## src/rtl/debug_host_loader_if.sv

```systemverilog
// Byte-level link bundle of the debug host loader: program ROM, command input,
// tx/rx UART byte handshakes and capture-RAM write port.
interface debug_host_loader_if #(
  parameter int NB_DATA      = 32,
  parameter int NB_ADDR      = 7,
  parameter int N_BITS       = 8,
  parameter int NB_DUMP_ADDR = 8
);
  logic                    start_i;
  logic [NB_ADDR:0]        prog_len_i;
  logic [NB_ADDR-1:0]      prog_addr_o;
  logic [NB_DATA-1:0]      prog_data_i;
  logic                    cmd_valid_i;
  logic [N_BITS-1:0]       cmd_mode_i;
  logic [N_BITS-1:0]       tx_din_o;
  logic                    tx_start_o;
  logic                    tx_ready_i;
  logic [N_BITS-1:0]       rx_dout_i;
  logic                    rx_done_i;
  logic                    dump_we_o;
  logic [NB_DUMP_ADDR-1:0] dump_addr_o;
  logic [NB_DATA-1:0]      dump_data_o;
  logic                    busy_o;
  logic                    load_done_o;
  logic                    dump_done_o;
  logic                    error_o;

  modport master (
    input  start_i, prog_len_i, prog_data_i, cmd_valid_i, cmd_mode_i,
           tx_ready_i, rx_dout_i, rx_done_i,
    output prog_addr_o, tx_din_o, tx_start_o, dump_we_o, dump_addr_o,
           dump_data_o, busy_o, load_done_o, dump_done_o, error_o
  );

  modport slave (
    output start_i, prog_len_i, prog_data_i, cmd_valid_i, cmd_mode_i,
           tx_ready_i, rx_dout_i, rx_done_i,
    input  prog_addr_o, tx_din_o, tx_start_o, dump_we_o, dump_addr_o,
           dump_data_o, busy_o, load_done_o, dump_done_o, error_o
  );
endinterface

```

## src/rtl/debug_host_loader.sv

```systemverilog
// Host side of the MIPS debug UART link: streams a program LSB-byte-first, sends
// mode bytes and captures the register/memory dump. Macro DEBUG_HOST_TIMEOUT_EN adds a dump inactivity timeout.
module debug_host_loader #(
  parameter int NB_DATA      = 32,
  parameter int NB_ADDR      = 7,
  parameter int N_BITS       = 8,
  parameter int N_REGISTER   = 32,
  parameter int N_MEM_WORDS  = 127,
  parameter int NB_DUMP_ADDR = 8
`ifdef DEBUG_HOST_TIMEOUT_EN
  , parameter int TIMEOUT_CYCLES = 1000000
`endif
) (
  input  logic                 clock_i,
  input  logic                 reset_i,
  debug_host_loader_if.master  bus
);
  localparam int LAST_IDX = N_REGISTER + N_MEM_WORDS - 1;

  typedef enum logic [2:0] {
    IDLE, FETCH, SEND_WORD, SEND_TERM, WAIT_CMD, SEND_MODE, RECV_DUMP
  } state_t;

  state_t                  r_state;
  logic [1:0]              r_tx_ph;      // 0: may start, 1: wait ready low, 2: wait ready high
  logic [1:0]              r_byte;
  logic                    r_fetch_wait;
  logic [NB_ADDR:0]        r_len;
  logic [NB_ADDR:0]        r_cnt;
  logic [NB_DATA-1:0]      r_word;
  logic [N_BITS-1:0]       r_mode;
  logic [NB_DATA-1:0]      r_dword;
  logic [1:0]              r_rbyte;
  logic [NB_DUMP_ADDR-1:0] r_widx;
  logic                    r_done_pend;
  logic [NB_ADDR-1:0]      r_prog_addr;
  logic [N_BITS-1:0]       r_tx_din;
  logic                    r_tx_start;
  logic                    r_dump_we;
  logic [NB_DUMP_ADDR-1:0] r_dump_addr;
  logic [NB_DATA-1:0]      r_dump_data;
  logic                    r_load_done;
  logic                    r_dump_done;
  logic                    r_error;
`ifdef DEBUG_HOST_TIMEOUT_EN
  logic [31:0]             r_tmo;
`endif

  logic                    w_issue;
  logic                    w_byte_done;
  logic [NB_ADDR:0]        w_cnt_nxt;
  logic [NB_DATA-1:0]      w_dword_nxt;

  assign w_issue     = (r_tx_ph == 2'd0) && bus.tx_ready_i;
  assign w_byte_done = (r_tx_ph == 2'd2) && bus.tx_ready_i;
  assign w_cnt_nxt   = r_cnt + 1'b1;
  assign w_dword_nxt = {bus.rx_dout_i, r_dword[NB_DATA-1:N_BITS]};

  always_ff @(posedge clock_i or posedge reset_i) begin
    if (reset_i) begin
      r_state      <= IDLE;
      r_tx_ph      <= 2'd0;
      r_byte       <= 2'd0;
      r_fetch_wait <= 1'b0;
      r_len        <= '0;
      r_cnt        <= '0;
      r_word       <= '0;
      r_mode       <= '0;
      r_dword      <= '0;
      r_rbyte      <= 2'd0;
      r_widx       <= '0;
      r_done_pend  <= 1'b0;
      r_prog_addr  <= '0;
      r_tx_din     <= '0;
      r_tx_start   <= 1'b0;
      r_dump_we    <= 1'b0;
      r_dump_addr  <= '0;
      r_dump_data  <= '0;
      r_load_done  <= 1'b0;
      r_dump_done  <= 1'b0;
      r_error      <= 1'b0;
`ifdef DEBUG_HOST_TIMEOUT_EN
      r_tmo        <= '0;
`endif
    end else begin
      r_tx_start  <= 1'b0;
      r_dump_we   <= 1'b0;
      r_dump_done <= 1'b0;

      // Shared tx handshake: start only when ready, then see ready fall and rise again
      if (r_state == SEND_WORD || r_state == SEND_TERM || r_state == SEND_MODE) begin
        case (r_tx_ph)
          2'd0:    if (bus.tx_ready_i) begin r_tx_start <= 1'b1; r_tx_ph <= 2'd1; end
          2'd1:    if (!bus.tx_ready_i) r_tx_ph <= 2'd2;
          default: if (bus.tx_ready_i) r_tx_ph <= 2'd0;
        endcase
      end

      case (r_state)
        IDLE, WAIT_CMD: begin
          if (bus.start_i) begin
            r_load_done  <= 1'b0;
            r_error      <= 1'b0;
            r_len        <= bus.prog_len_i;
            r_cnt        <= '0;
            r_prog_addr  <= '0;
            r_byte       <= 2'd0;
            r_tx_ph      <= 2'd0;
            r_fetch_wait <= 1'b0;
            r_state      <= (bus.prog_len_i == '0) ? SEND_TERM : FETCH;
          end else if (r_state == WAIT_CMD && bus.cmd_valid_i) begin
            r_mode  <= bus.cmd_mode_i;
            r_tx_ph <= 2'd0;
            r_state <= SEND_MODE;
          end
        end
        FETCH: begin
          if (!r_fetch_wait) begin
            r_fetch_wait <= 1'b1;
          end else begin
            r_fetch_wait <= 1'b0;
            // An all-ones program word would be read by the target as the terminator
            if (&bus.prog_data_i) begin
              r_error <= 1'b1;
              r_state <= IDLE;
            end else begin
              r_word  <= bus.prog_data_i;
              r_byte  <= 2'd0;
              r_state <= SEND_WORD;
            end
          end
        end
        SEND_WORD: begin
          if (w_issue) begin
            r_tx_din <= r_word[N_BITS-1:0];
            r_word   <= r_word >> N_BITS;
          end
          if (w_byte_done) begin
            r_byte <= r_byte + 2'd1;
            if (r_byte == 2'd3) begin
              r_cnt <= w_cnt_nxt;
              if (w_cnt_nxt == r_len) begin
                r_state <= SEND_TERM;
              end else begin
                r_prog_addr <= w_cnt_nxt[NB_ADDR-1:0];
                r_state     <= FETCH;
              end
            end
          end
        end
        SEND_TERM: begin
          if (w_issue) r_tx_din <= '1;
          if (w_byte_done) begin
            r_byte <= r_byte + 2'd1;
            if (r_byte == 2'd3) begin
              r_load_done <= 1'b1;
              r_state     <= WAIT_CMD;
            end
          end
        end
        SEND_MODE: begin
          if (w_issue) r_tx_din <= r_mode;
          if (w_byte_done) begin
            if (r_mode == N_BITS'(1)) begin
              r_rbyte     <= 2'd0;
              r_widx      <= '0;
              r_done_pend <= 1'b0;
`ifdef DEBUG_HOST_TIMEOUT_EN
              r_tmo       <= '0;
`endif
              r_state     <= RECV_DUMP;
            end else begin
              r_state <= WAIT_CMD;
            end
          end
        end
        RECV_DUMP: begin
          if (r_done_pend) begin
            r_done_pend <= 1'b0;
            r_dump_done <= 1'b1;
            r_state     <= WAIT_CMD;
          end else if (bus.rx_done_i) begin
            r_dword <= w_dword_nxt;
            r_rbyte <= r_rbyte + 2'd1;
`ifdef DEBUG_HOST_TIMEOUT_EN
            r_tmo   <= '0;
`endif
            if (r_rbyte == 2'd3) begin
              r_dump_we   <= 1'b1;
              r_dump_addr <= r_widx;
              r_dump_data <= w_dword_nxt;
              r_widx      <= r_widx + 1'b1;
              if (r_widx == NB_DUMP_ADDR'(LAST_IDX)) r_done_pend <= 1'b1;
            end
          end
`ifdef DEBUG_HOST_TIMEOUT_EN
          else if (r_tmo == 32'(TIMEOUT_CYCLES - 1)) begin
            r_error <= 1'b1;
            r_rbyte <= 2'd0;
            r_state <= WAIT_CMD;
          end else begin
            r_tmo <= r_tmo + 32'd1;
          end
`endif
        end
        default: r_state <= IDLE;
      endcase
    end
  end

  assign bus.prog_addr_o = r_prog_addr;
  assign bus.tx_din_o    = r_tx_din;
  assign bus.tx_start_o  = r_tx_start;
  assign bus.dump_we_o   = r_dump_we;
  assign bus.dump_addr_o = r_dump_addr;
  assign bus.dump_data_o = r_dump_data;
  assign bus.busy_o      = (r_state != IDLE) && (r_state != WAIT_CMD);
  assign bus.load_done_o = r_load_done;
  assign bus.dump_done_o = r_dump_done;
  assign bus.error_o     = r_error;
endmodule

```

## src/flat_wrapper.sv

```systemverilog
// flat-port wrapper written by rule: the top's interface ports become plain ports
module debug_host_loader_flat 
#(
  parameter int NB_DATA      = 32,
  parameter int NB_ADDR      = 7,
  parameter int N_BITS       = 8,
  parameter int N_REGISTER   = 32,
  parameter int N_MEM_WORDS  = 127,
  parameter int NB_DUMP_ADDR = 8

)
  (clock_i, reset_i, bus_start_i, bus_prog_len_i, bus_prog_data_i, bus_cmd_valid_i, bus_cmd_mode_i, bus_tx_ready_i, bus_rx_dout_i, bus_rx_done_i, bus_prog_addr_o, bus_tx_din_o, bus_tx_start_o, bus_dump_we_o, bus_dump_addr_o, bus_dump_data_o, bus_busy_o, bus_load_done_o, bus_dump_done_o, bus_error_o);
  debug_host_loader_if #(.NB_DATA(NB_DATA), .NB_ADDR(NB_ADDR), .N_BITS(N_BITS), .NB_DUMP_ADDR(NB_DUMP_ADDR)) bus_i ();
  input  logic clock_i;
  input  logic reset_i;
  input wire logic [$bits(bus_i.start_i)-1:0] bus_start_i;
  input wire logic [$bits(bus_i.prog_len_i)-1:0] bus_prog_len_i;
  input wire logic [$bits(bus_i.prog_data_i)-1:0] bus_prog_data_i;
  input wire logic [$bits(bus_i.cmd_valid_i)-1:0] bus_cmd_valid_i;
  input wire logic [$bits(bus_i.cmd_mode_i)-1:0] bus_cmd_mode_i;
  input wire logic [$bits(bus_i.tx_ready_i)-1:0] bus_tx_ready_i;
  input wire logic [$bits(bus_i.rx_dout_i)-1:0] bus_rx_dout_i;
  input wire logic [$bits(bus_i.rx_done_i)-1:0] bus_rx_done_i;
  output wire logic [$bits(bus_i.prog_addr_o)-1:0] bus_prog_addr_o;
  output wire logic [$bits(bus_i.tx_din_o)-1:0] bus_tx_din_o;
  output wire logic [$bits(bus_i.tx_start_o)-1:0] bus_tx_start_o;
  output wire logic [$bits(bus_i.dump_we_o)-1:0] bus_dump_we_o;
  output wire logic [$bits(bus_i.dump_addr_o)-1:0] bus_dump_addr_o;
  output wire logic [$bits(bus_i.dump_data_o)-1:0] bus_dump_data_o;
  output wire logic [$bits(bus_i.busy_o)-1:0] bus_busy_o;
  output wire logic [$bits(bus_i.load_done_o)-1:0] bus_load_done_o;
  output wire logic [$bits(bus_i.dump_done_o)-1:0] bus_dump_done_o;
  output wire logic [$bits(bus_i.error_o)-1:0] bus_error_o;
  assign bus_i.start_i = bus_start_i;
  assign bus_i.prog_len_i = bus_prog_len_i;
  assign bus_i.prog_data_i = bus_prog_data_i;
  assign bus_i.cmd_valid_i = bus_cmd_valid_i;
  assign bus_i.cmd_mode_i = bus_cmd_mode_i;
  assign bus_i.tx_ready_i = bus_tx_ready_i;
  assign bus_i.rx_dout_i = bus_rx_dout_i;
  assign bus_i.rx_done_i = bus_rx_done_i;
  assign bus_prog_addr_o = bus_i.prog_addr_o;
  assign bus_tx_din_o = bus_i.tx_din_o;
  assign bus_tx_start_o = bus_i.tx_start_o;
  assign bus_dump_we_o = bus_i.dump_we_o;
  assign bus_dump_addr_o = bus_i.dump_addr_o;
  assign bus_dump_data_o = bus_i.dump_data_o;
  assign bus_busy_o = bus_i.busy_o;
  assign bus_load_done_o = bus_i.load_done_o;
  assign bus_dump_done_o = bus_i.dump_done_o;
  assign bus_error_o = bus_i.error_o;
  debug_host_loader #(.NB_DATA(NB_DATA), .NB_ADDR(NB_ADDR), .N_BITS(N_BITS), .N_REGISTER(N_REGISTER), .N_MEM_WORDS(N_MEM_WORDS), .NB_DUMP_ADDR(NB_DUMP_ADDR)) u_core (.clock_i(clock_i), .reset_i(reset_i), .bus(bus_i));
endmodule
```

## config.mk

```make
export PLATFORM = asap7
export DESIGN_NAME = debug_host_loader_flat
export DESIGN_NICKNAME = d
export VERILOG_FILES = /design/src/rtl/debug_host_loader_if.sv /design/src/rtl/debug_host_loader.sv /design/src/flat_wrapper.sv
export SDC_FILE = /design/constraint.sdc
export NUM_CORES = 1
export LEC_CHECK = 0
export ABC_AREA = 1
export BUFFER_PORTS_ARGS = -buffer_cell BUFx2_ASAP7_75t_R
export CORE_ASPECT_RATIO = 1.4
export CORE_MARGIN = 2
export CORE_UTILIZATION = 59
export CORNER = TC
export DETAILED_ROUTE_END_ITERATION = 6
export GPL_TIMING_DRIVEN = 0
export PLACE_DENSITY = 0.83
export SYNTH_ARGS = -nofsm -noshare
export SYNTH_HDL_FRONTEND = slang
export SYNTH_SLANG_ARGS = --single-unit
```

## constraint.sdc

```tcl
# times in ps, capacitances in fF
create_clock -name clock_i -period 570 [get_ports clock_i]
set_input_delay 85.5 -clock clock_i [delete_from_list [all_inputs] [get_ports clock_i]]
set_output_delay 85.5 -clock clock_i [all_outputs]
set_load 1 [all_outputs]
```

# After elaboration in Yosys (flattened, before gate mapping)
# Cells that the tools add are included.
# word_totals
regBits,167
out_inout_bits,61
elab_cells,177
# op_classes
add_sub_neg,4
eq_ne,34
mux,80
bitwise,2
n_reduce_logical,36
# op_table
operator,n
two-way mux 32 bit,3
two-way mux 8 bit,11
case mux 32 bit (2 select lines),1
two-way mux 2 bit,19
case mux 8 bit (2 select lines),2
AND reduction 32 bit,1
two-way mux 7 bit,4
two-way mux 3 bit,9
case mux 8 bit (3 select lines),1
AND reduction 4 bit,6
"inequality test 2 x 1 -> 1 bit, second input constant",11
two-way mux 1 bit,21
case mux 3 bit (6 select lines),1
"adder 8 x 1 -> 8 bit, second input constant",2
"inequality test 2 bit, second input constant",8
AND reduction 5 bit,3
case mux 7 bit (2 select lines),1
nonzero test 2 bit,5
"== test 3 bit, second input constant",3
AND reduction 3 bit,3
nonzero test 3 bit,3
"== test 8 x 1 -> 1 bit, second input constant",1
== test 8 bit,1
"== test 8 bit, second input constant",1
20 further kinds,35

# Longest topological paths before layout
# depth
word_depth,7
ltp_mapped,11

# Worst setup path after synthesis
# Ideal clock, no wire load.
# synth_path
kind,register to register
start,register u_core.r_state[0]
end,register u_core.r_word[1]
setup_time_ps,25.0
arrival_time_ps,297.5
setup_slack_ps,247.4
stages_incl_launch_ff,9
period_less_slack_ps,322.6
path_cell_list,DFFASRHQNx1 -> INVx1 -> AND3x1 -> AO32x1 -> AND2x2 -> BUFx4f -> BUFx3 -> NOR2x1 -> AOI21x1
# synth_via
elab_chain_cells,3
elab_cells_between_ends,8
cone_classes,5 x eq/ne; 1 x mux; 2 x reduce/logical
# synth_lines
item,line,source
"start, declared",debug_host_loader.sv:24,state_t r_state;
"start signal, assigned",debug_host_loader.sv:110,r_state <= (bus.prog_len_i == '0) ? SEND_TERM : FETCH;
== test 3 x 2 -> 1 bit or == test 3 x 1 -> 1 bit (tied branches),debug_host_loader.sv:99,case (r_state)
"inequality test 2 x 1 -> 1 bit (no line), or another cell as far along",n/a,
AND reduction 4 bit (no line),n/a,
"end signal, assigned",debug_host_loader.sv:127,r_word <= bus.prog_data_i;
"end signal, assigned",debug_host_loader.sv:136,r_word <= r_word >> N_BITS;
"end, declared",debug_host_loader.sv:30,logic [NB_DATA-1:0] r_word;
# Several ways; a longest one is shown, not always the timed one.
# A chain may end at the register's enable or synchronous reset.

# Final worst setup path
# layout_path
start,register u_core.r_state[0]
end,register u_core.r_widx[5]
# layout_via
elab_chain_cells,3
elab_cells_between_ends,10
cone_classes,7 x eq/ne; 1 x mux; 2 x reduce/logical
# layout_lines
item,line,source
== test 3 bit,debug_host_loader.sv:99,
"inequality test 2 x 1 -> 1 bit (no line), or another cell as far along",n/a,
AND reduction 6 bit (no line),n/a,
"end signal, assigned",debug_host_loader.sv:192,r_widx <= r_widx + 1'b1;
"end, declared",debug_host_loader.sv:34,logic [NB_DUMP_ADDR-1:0] r_widx;
# Several ways; a longest one is shown, not always the timed one.

==> flow_summary_export.csv <==
group,metric,value,unit
status,result_of_the_run,"complete, no violations",
final_layout,design_area,148,um^2
yosys,synth_seq_area_share,49.3,%
cts,clock_tree.htree_level_count,4,
flow_run,drv_cap,0,
sta,min_period_over_period,61.9,%
sta,final-hold-violation-count,0,
floorplanning,fp-row-count,62,
final_layout,instances_no_fill,1308,
yosys,yosysTopAreaCell,"DFFASRHQNx1",
floorplanning,dieWidth,16.2,um
sta,setup_violations,0,
place,gp_congestion,0.572,
worst_setup_path,arrival_time_of_data_at_the_critical_path_endpoint,416,ps
global_route,first_pass_grt_wire_length,3900,um
cts,cts_hold_buffers,0,
cts,clock_sink_count,159,
cts,cts.reportedPaths.clkPinSlew,15,ps
sta,fin_crit,353,ps
cts,insertion_delay,85,ps
floorplanning,ios,123,
global_route,grt_start_max_net_pins,55,
worst_setup_path,worst_setup_path_end_kind,"flop",
yosys,avgSynthCellArea,0.141,um^2
final_layout,layout_net_count,1234,
power_and_ir_drop,total_power_density_per_cell_area,11000,nW/um^2
floorplanning,initial_core_util,60.4,%
sta,timing_max_transition_violations_final,0,
detailed_routing,violation_count_after_the_first_detailed_routing_iteration,199,
yosys,synth_cells,870,
detailed_routing,num_vias,8211,
sta,rsz0062_at_grt,"no",
sta,clock_tree_skew_after_final_layout,5.47,ps
detailed_routing,route.detailed.wl_per_inst,1.83,um
cts,tritoncts,"built",
yosys,async_flop_share,100,%
yosys,synth.ff_latch_count,159,
floorplanning,fp.dieH,21.0,um
cts,post_cts_resize_count,0,
cts,post-cts-setup-buffer-count,0,
place,place_area,143,um^2
detailed_routing,routed_via_density,6.28,
final_layout,n_fill_cell,1076,
sta,totalNegativeSetupSlack,0,ps
place,port_buffers,122,
floorplanning,die_area,340,um^2
final_layout,num_antenna_cells,0,
yosys,synth_top_cells_by_area,"DFFASRHQNx1 49%, NOR2x1 9.6%, AO21x1 8.4%",
worst_setup_path,cp_data_required_time,633,ps
worst_setup_path,crit_path_start_kind,"flop",
place,post-place-cells,1277,
worst_hold_path,hold_class,"in -> async",
detailed_routing,detailed_route_wire_length,2390,um
cts,max-clock-path-buffers,2,
yosys,yosys_top_cell_area_share,49.3,%
cts,clk_root_buffer_cell,"BUFx4",
yosys,syn_area,122,um^2
power_and_ir_drop,vdd.ir_drop.worst,3.09,mV
detailed_routing,number_of_search_and_repair_iterations_in_the_first_detailed_routing_pass,4,
final_layout,area_growth_syn_to_layout,21.0,%
place,place.detailed.hpwl,1940,um
detailed_routing,drc_errors_left,0,
global_route,grt.overflow.total,0,
power_and_ir_drop,total_leakage_power,0.102,uW
worst_setup_path,crit_fanout,10,
floorplanning,fp.coreArea,202,um^2
sta,slew_headroom,72.7,%
sta,fmax,2.83,GHz
global_route,globalRouteTotalUtil,8.81,%
yosys,yosys_warnings,1,
cts,numCtsBuffers,17,
global_route,via_count_of_the_first_global_routing_pass,7840,
worst_setup_path,setup.worst_path.class,"reg -> reg",
detailed_routing,drt.antenna.violating_nets,0,
final_layout,post_route_cells_drive_above_1_share,22.8,%
final_layout,commonest_cells_after_routing_fill_and_taps_aside,"159 x DFFASRHQNx1, 159 x TIEHIx1, 149 x BUFx2",
sta,tightestPinTransition,87.2,ps
yosys,synth_top_flop_cell,"DFFASRHQNx1",
yosys,synth.distinct_cells,36,
through the flow:
stage,hold slack [ps],utilization (%),power [uW],setup WS [ps]
after floorplan,54.8,-,1210,52.3
after global placement,56.4,70.0,1340,-81.9
after detailed placement,56.8,70.6,1350,218
after CTS,13.5,73.1,1640,219
after global routing,11.4,73.1,1690,205
final,15.2,73.1,1630,217
critical path: stages (launching register included):
cell         delay (ps)
DFFASRHQNx1          86
INVx1                41
OR3x1                27
BUFx2                36
INVx1                33
NAND2x1              22
AND3x2               38
INVx2                24
OAI21x1              19
worst paths after layout:
kind                                                    start                                     to  slack, ps  depth (start not counted)
worst max-delay path            u_core.r_state[0]$_DFFE_PP0P_           u_core.r_widx[5]$_DFFE_PP0P_        217                          8
worst min-delay path                                  reset_i  u_core.bus.dump_addr_o[4]$_DFFE_PP0P_         15                          2
worst max register to register  u_core.r_state[0]$_DFFE_PP0P_           u_core.r_widx[5]$_DFFE_PP0P_        217                          8
worst min register to register  u_core.r_word[13]$_DFFE_PP0P_          u_core.r_word[13]$_DFFE_PP0P_         56                          1
max in group asynchronous                             reset_i           u_core.r_word[6]$_DFFE_PP0P_        415                          4
min in group clock_i                        bus_cmd_mode_i[2]           u_core.r_mode[2]$_DFFE_PP0P_         22                          2
per-layer routing:
| metal | wire length, um | vias up | track usage [%] |
|---|---|---|---|
| M7 | 0 | - | 0 |
| M6 | 0 | 0 | 0 |
| M5 | 81 | 0 | 2.47 |
| M4 | 236 | 76 | 2.91 |
| M3 | 1280 | 465 | 19.8 |
| M2 | 786 | 4460 | 17.6 |
| M1 | - | 3210 | - |
synth_stat cells (2+ instances only):
library cell / number
NAND2x2: 4
NOR2x1: 134
AND4x1: 12
XNOR2x2: 3
OR4x1: 3
AO21x1: 117
BUFx2: 25
NAND3x1: 6
OR3x1: 7
NOR2x2: 3
BUFx3: 9
OA21x2: 17
DFFASRHQNx1: 159
AND2x2: 21
INVx3: 3
NAND2x1: 74
INVx2: 3
NOR3x1: 4
INVx1: 132
OA22x2: 8
OAI21x1: 51
OA211x2: 4
AND3x1: 17
XOR2x2: 6
AND5x1: 2
AOI21x1: 36
sequential cells by signal, indices dropped and copies added (netlist names):
signal,count
u_core.r_byte,2
u_core.bus.dump_data_o,32
u_core.r_done_pend,1
u_core.r_len,8
u_core.bus.tx_start_o,1
u_core.r_widx,8
u_core.bus.dump_done_o,1
u_core.r_fetch_wait,1
u_core.r_cnt,8
u_core.r_word,32
u_core.bus.dump_addr_o,8
u_core.bus.tx_din_o,8
u_core.r_mode,8
u_core.r_rbyte,2
u_core.bus.dump_we_o,1
u_core.bus.load_done_o,1
u_core.r_tx_ph,2
u_core.bus.prog_addr_o,7
u_core.r_state,3
u_core.bus.error_o,1
u_core.r_dword,24
layout make-up:
class                           instances  area [um^2]  area share, %
Sequential cell                       159         60.3           40.7
Multi-Input combinational cell        535         52.7           35.6
Timing Repair Buffer                  125         10.1           6.81
Tie cell                              159         6.95           4.70
Inverter                              138         6.21           4.19
Clock buffer                           24         4.48           3.02
Tap cell                              124         3.62           2.44
Buffer                                 37         3.13           2.12
Clock inverter                          7        0.598          0.404
kinds of logic after synthesis:
kind of cell / count (synthesis) / share of synthesized area, %
AND/OR/NAND/NOR: 291 / 22.3
AO/OA/AOI/OAI: 235 / 19.6
buffers and inverters: 175 / 7.60
flip-flops: 159 / 49.3
XOR/XNOR: 9 / 1.18
other: 1 / 0.0357
power breakdown:
group          total, uW  internal (uW)  switching, uW
clock network        288            165            123
logic                707            325            383
registers            635            524            111
total               1630           1010            617
No activity file was read; power rests on OpenSTA's default activity.
